`src/rtl/row_fetch.sv`:
```
`default_nettype none
// ============================================================================
// Module      : row_fetch
// Description : Prefetches one display row from a 1-cycle framebuffer RAM,
//               one pixel per clock, into a shadow buffer, then commits the
//               whole packed row word to row_out in a single cycle.
// Revision    : 1.0 - initial release
// ============================================================================
module row_fetch #(
  parameter int COLOR_BITS    = 4,
  parameter int COL_ADDR_BITS = 6,
  parameter int ROW_ADDR_BITS = 4,
  parameter int COLOR_COUNT   = 3
) (
  input  logic                                   clk,
  input  logic                                   rst_n,
  input  logic [ROW_ADDR_BITS-1:0]               next_row,
  output logic                                   mem_rd,
  output logic [ROW_ADDR_BITS+COL_ADDR_BITS-1:0] mem_addr,
  input  logic [COLOR_BITS*COLOR_COUNT-1:0]      mem_data,
  output logic [(2**COL_ADDR_BITS)*COLOR_BITS*COLOR_COUNT-1:0] row_out,
  output logic                                   row_valid,
  output logic                                   busy
);

  localparam int NUM_COL       = 2**COL_ADDR_BITS;
  localparam int PIX_W         = COLOR_BITS*COLOR_COUNT;
  localparam int ROW_DAT_WIDTH = NUM_COL*PIX_W;
  localparam logic [COL_ADDR_BITS-1:0] COL_LAST = '1;
  localparam logic [COL_ADDR_BITS-1:0] COL_ZERO = '0;

  typedef enum logic [1:0] {
    IDLE   = 2'd0,
    FETCH  = 2'd1,
    DRAIN  = 2'd2,
    COMMIT = 2'd3
  } state_t;

  state_t                     state;
  logic [ROW_ADDR_BITS-1:0]   fetch_row;
  logic [ROW_ADDR_BITS-1:0]   loaded_row;
  logic [COL_ADDR_BITS-1:0]   col;       // column currently on mem_addr
  logic [COL_ADDR_BITS-1:0]   col_next;
  logic                       cap_en;    // mem_rd delayed: mem_data valid now
  logic [COL_ADDR_BITS-1:0]   cap_col;   // col delayed: where mem_data belongs
  logic [PIX_W-1:0]           shadow [NUM_COL];
  logic [ROW_DAT_WIDTH-1:0]   shadow_flat;
  logic                       start_fetch;

  assign col_next = col + 1'b1;

  // A fetch (re)starts when IDLE sees a stale/missing row, or when the row
  // being fetched is no longer the one requested (abandon and restart).
  always_comb begin
    start_fetch = 1'b0;
    case (state)
      IDLE:         start_fetch = !row_valid || (next_row != loaded_row);
      FETCH, DRAIN: start_fetch = (next_row != fetch_row);
      default:      start_fetch = 1'b0;
    endcase
  end

  // Control FSM with registered outputs; row_out only changes on COMMIT.
  always_ff @(posedge clk or negedge rst_n) begin
    if (!rst_n) begin
      state      <= IDLE;
      fetch_row  <= '0;
      loaded_row <= '0;
      col        <= '0;
      cap_en     <= 1'b0;
      cap_col    <= '0;
      mem_rd     <= 1'b0;
      mem_addr   <= '0;
      row_out    <= '0;
      row_valid  <= 1'b0;
      busy       <= 1'b0;
    end else begin
      cap_en  <= mem_rd;
      cap_col <= col;
      if (start_fetch) begin
        state     <= FETCH;
        fetch_row <= next_row;
        col       <= '0;
        mem_rd    <= 1'b1;
        mem_addr  <= {next_row, COL_ZERO};
        busy      <= 1'b1;
      end else begin
        case (state)
          FETCH: begin
            if (col == COL_LAST) begin
              // Last column already issued; mem_addr holds its value.
              mem_rd <= 1'b0;
              state  <= DRAIN;
            end else begin
              col      <= col_next;
              mem_addr <= {fetch_row, col_next};
            end
          end
          DRAIN: begin
            state <= COMMIT;
          end
          COMMIT: begin
            row_out    <= shadow_flat;
            loaded_row <= fetch_row;
            row_valid  <= 1'b1;
            busy       <= 1'b0;
            state      <= IDLE;
          end
          default: begin
            state <= IDLE;
          end
        endcase
      end
    end
  end

  // Shadow buffer capture; contents are don't-care after reset.
  always_ff @(posedge clk) begin
    if (cap_en) begin
      shadow[cap_col] <= mem_data;
    end
  end

  // Pack pixel j into bits [j*PIX_W +: PIX_W] of the row word.
  always_comb begin
    shadow_flat = '0;
    for (int j = 0; j < NUM_COL; j++) begin
      shadow_flat[j*PIX_W +: PIX_W] = shadow[j];
    end
  end

endmodule
`default_nettype wire

```
`config.mk`:
```
export PLATFORM = asap7
export DESIGN_NAME = row_fetch
export DESIGN_NICKNAME = d
export VERILOG_FILES = /design/src/rtl/row_fetch.sv
export SDC_FILE = /design/constraint.sdc
export NUM_CORES = 2
export LEC_CHECK = 0
export BUFFER_PORTS_ARGS = -buffer_cell BUFx4_ASAP7_75t_R
export CAP_MARGIN = 0
export CORE_MARGIN = 2.5
export CORE_UTILIZATION = 55
export CORNER = WC
export CTS_CLUSTER_SIZE = 10
export DETAILED_ROUTE_END_ITERATION = 6
export PLACE_DENSITY_LB_ADDON = 0.15
export REMOVE_ABC_BUFFERS = 1
export SYNTH_ARGS = -nofsm -noshare
export SYNTH_HDL_FRONTEND = slang
export SYNTH_SLANG_ARGS = --single-unit
```
`constraint.sdc`:
```
# times in ps, capacitances in fF
create_clock -name clk -period 470 [get_ports clk]
set_clock_uncertainty 5 [all_clocks]
set_input_delay 94 -clock clk [delete_from_list [all_inputs] [get_ports clk]]
set_output_delay 94 -clock clk [all_outputs]
set_load 2 [all_outputs]
```
==> impl_metrics.ini <==
[place]
post-dp-hpwl_um = 16600
globalplace.congestion = 0.589
port_buffers = 798
place_ws_ps = -5.78

[cts]
htree_levels = 4
numCtsBuffers = 174
path_clk_slew_ps = 16
tritoncts = done
clk_path_buf_depth = 3
cts_root_buf = BUFx8
clk_latency_ps = 182
clkSinkCount = 1566

[die]
die_h_um = 45.8
die_x_um = 45.8
top_level_ports = 799
dieArea_um2 = 2100
core_area_um2 = 1650
initial_core_util = 0.555
num_rows = 150

[sta]
setup-violations-final = 0
period_minus_slack_ps = 459
rsz0062_at_grt = true
hold_violations = 0
fmax_ghz = 2.18
tightest_slew_ps = 228
relSlewSlack = 0.287
slew_violations = 0
period_share = 0.977
worst_slack_ps = 10.7
hold_slack_ps = 14.5

[yosys]
synthTopCellsByArea = DFFASRHQNx1 (33%), DFFHQNx1 (24%), OA21x2 (14%)
synthCells = 6318
synth_cell_types = 34
synth_ff_type = DFFASRHQNx1
synth_area_leader_cell = DFFASRHQNx1
seq_area_frac_synth = 0.575
post-synth-top-count-cell = NAND2x1
syn_avg_cell_area_um2 = 0.145
ys_top_cells_by_count = NAND2x1 (1303), OA21x2 (1277), INVx1 (1034), DFFASRHQNx1 (798), DFFHQNx1 (768)
synth_area_um2 = 915
synth_top_cell_area_share = 0.331
ys_warn_count = 1
async_flop_share = 0.510
ys_seq_elements = 1566

[setup_path]
crit_path_max_fanout = 24
required_ps = 613
end_kind = flip-flop
arrival_ps = 602
startpoint_type = flip-flop
worstSetupPathType = reg -> reg

[routing]
vias = 61200
via_per_inst = 7.27
ant_nets = 0
wl_per_cell_um = 2.77
drtIter0Drc = 1496
drc = 0
routed_wl_um = 23300
dr.pass1.iters = 4

[pwr]
vdd_ir_drop_max_uv = 3850
p_leak_nw = 16000
power_density_nw_per_um2 = 5620
power.total_mw = 6.21

[final_layout]
drive_gt1_frac = 0.347
fillers = 8389
fin_nets = 7916
multi_input_area_um2 = 306
syn_to_final_growth_pct = 20.9
regArea_um2 = 526
antenna_cells = 0

[grt]
grt_max_degree = 76
grt_first_pass_wirelength_um = 33600
gr-total-overflow = 0
grt.total_usage = 0.130
grt_pass1_vias = 53200

[worst_hold_path]
hp-class = in -> reg

[run]
maxCapViolCount = 0

[status]
status = completed
## repair_timing
item                                    in CTS  in global routing
endpoints found under the setup margin     125                355
hold endpoints to repair                   115                  0
hold buffers                                17                  0
pin swaps                                    1                  2
setup buffers                               16                 10
gates resized for setup                     24                 71
## registers in the layout, indices dropped and copies added, names as in the netlist
register,cells
cap_en,1
mem_addr,10
mem_rd,1
row_out,768
cap_col,6
shadow,768
state,2
loaded_row,4
fetch_row,4
busy,1
row_valid,1
## area by class of cell
type,count,area share
inverter,1035,0.0417
multi-input combinational,3236,0.277
tap,376,0.00991
tie,798,0.0316
clock buffer,307,0.0595
clock inverter,12,0.00320
timing repair buffer,1087,0.102
sequential,1566,0.476
## per-stage QoR
step,instance area [µm²],utilization,instances,TNS [ps]
after floorplan,911,-,6635,-6737800
after global placement,1030,0.625,8056,0
after detailed placement,1030,0.625,8056,-55.8
after CTS,1100,0.669,8408,0
after global routing,1110,0.671,8417,-1.22
final,1110,0.671,8417,0
## power breakdown
| group | leakage, nW | total (mW) | switching, mW | internal (mW) |
|---|---|---|---|---|
| logic | 11200 | 0.212 | 0.141 | 0.0598 |
| clock network | 1410 | 3.52 | 1.30 | 2.22 |
| registers | 3370 | 2.48 | 0.0242 | 2.45 |
| total | 16000 | 6.21 | 1.47 | 4.73 |
## cell usage in the layout, fill, tap and decap left out, types with 5 or more instances in the layout
| master | instances |
|---|---|
| OA21x2 | 1277 |
| BUFx4 | 792 |
| BUFx2 | 233 |
| AND3x1 | 255 |
| OR4x1 | 19 |
| NOR2x1 | 27 |
| DFFHQNx1 | 768 |
| OR2x2 | 6 |
| BUFx3 | 53 |
| BUFx5 | 34 |
| BUFx4f | 7 |
| INVx1 | 974 |
| NAND2x1 | 1289 |
| AOI22x1 | 5 |
| XNOR2x2 | 9 |
| BUFx16f | 175 |
| AO21x1 | 274 |
| TIEHIx1 | 798 |
| OR5x1 | 23 |
| INVx2 | 60 |
| DFFASRHQNx1 | 798 |
| NAND2x2 | 14 |
| BUFx6f | 97 |
| OR3x1 | 9 |
## worst max-delay path, cell delays in order, from the launching register on
cell	delay (ps)
DFFASRHQNx1	115
INVx1	51
BUFx2	49
OR5x1	70
BUFx5	59
NAND2x1	30
OA21x2	35
## final timing paths
path	startpoint	to	slack, ps	cells after the start
min in group asynchronous	rst_n	row_out[197]	26	4
worst min register to register	mem_addr[2]	cap_col[2]	61	1
worst min-delay path	mem_data[1]	shadow[57][1]	14	2
worst max register to register	cap_col[2]	shadow[51][7]	11	6
worst max-delay path	cap_col[2]	shadow[51][7]	11	6
max in group asynchronous	rst_n	row_out[154]	290	4
## routing by layer
metal  wire, µm  track usage  share of wire
M6            4            0        0.00017
M5          964       0.0331          0.041
M4         3360       0.0497           0.14
M3        11200        0.259           0.48
M7           12     0.000578        0.00051
M2         7830        0.295           0.34
## kinds of logic (layout without fill, tap and decap cells)
logic type | Yosys count | count (layout) | synth area share
AND/OR/NAND/NOR | 1658 | 1658 | 0.160
AO/OA/AOI/OAI | 1568 | 1568 | 0.171
flip-flops | 1566 | 1566 | 0.575
buffers and inverters | 1515 | 2441 | 0.0917
XOR/XNOR | 10 | 10 | 0.00175
other | 1 | 798 | 0.0000478
No activity file was read; power rests on OpenSTA's default activity.
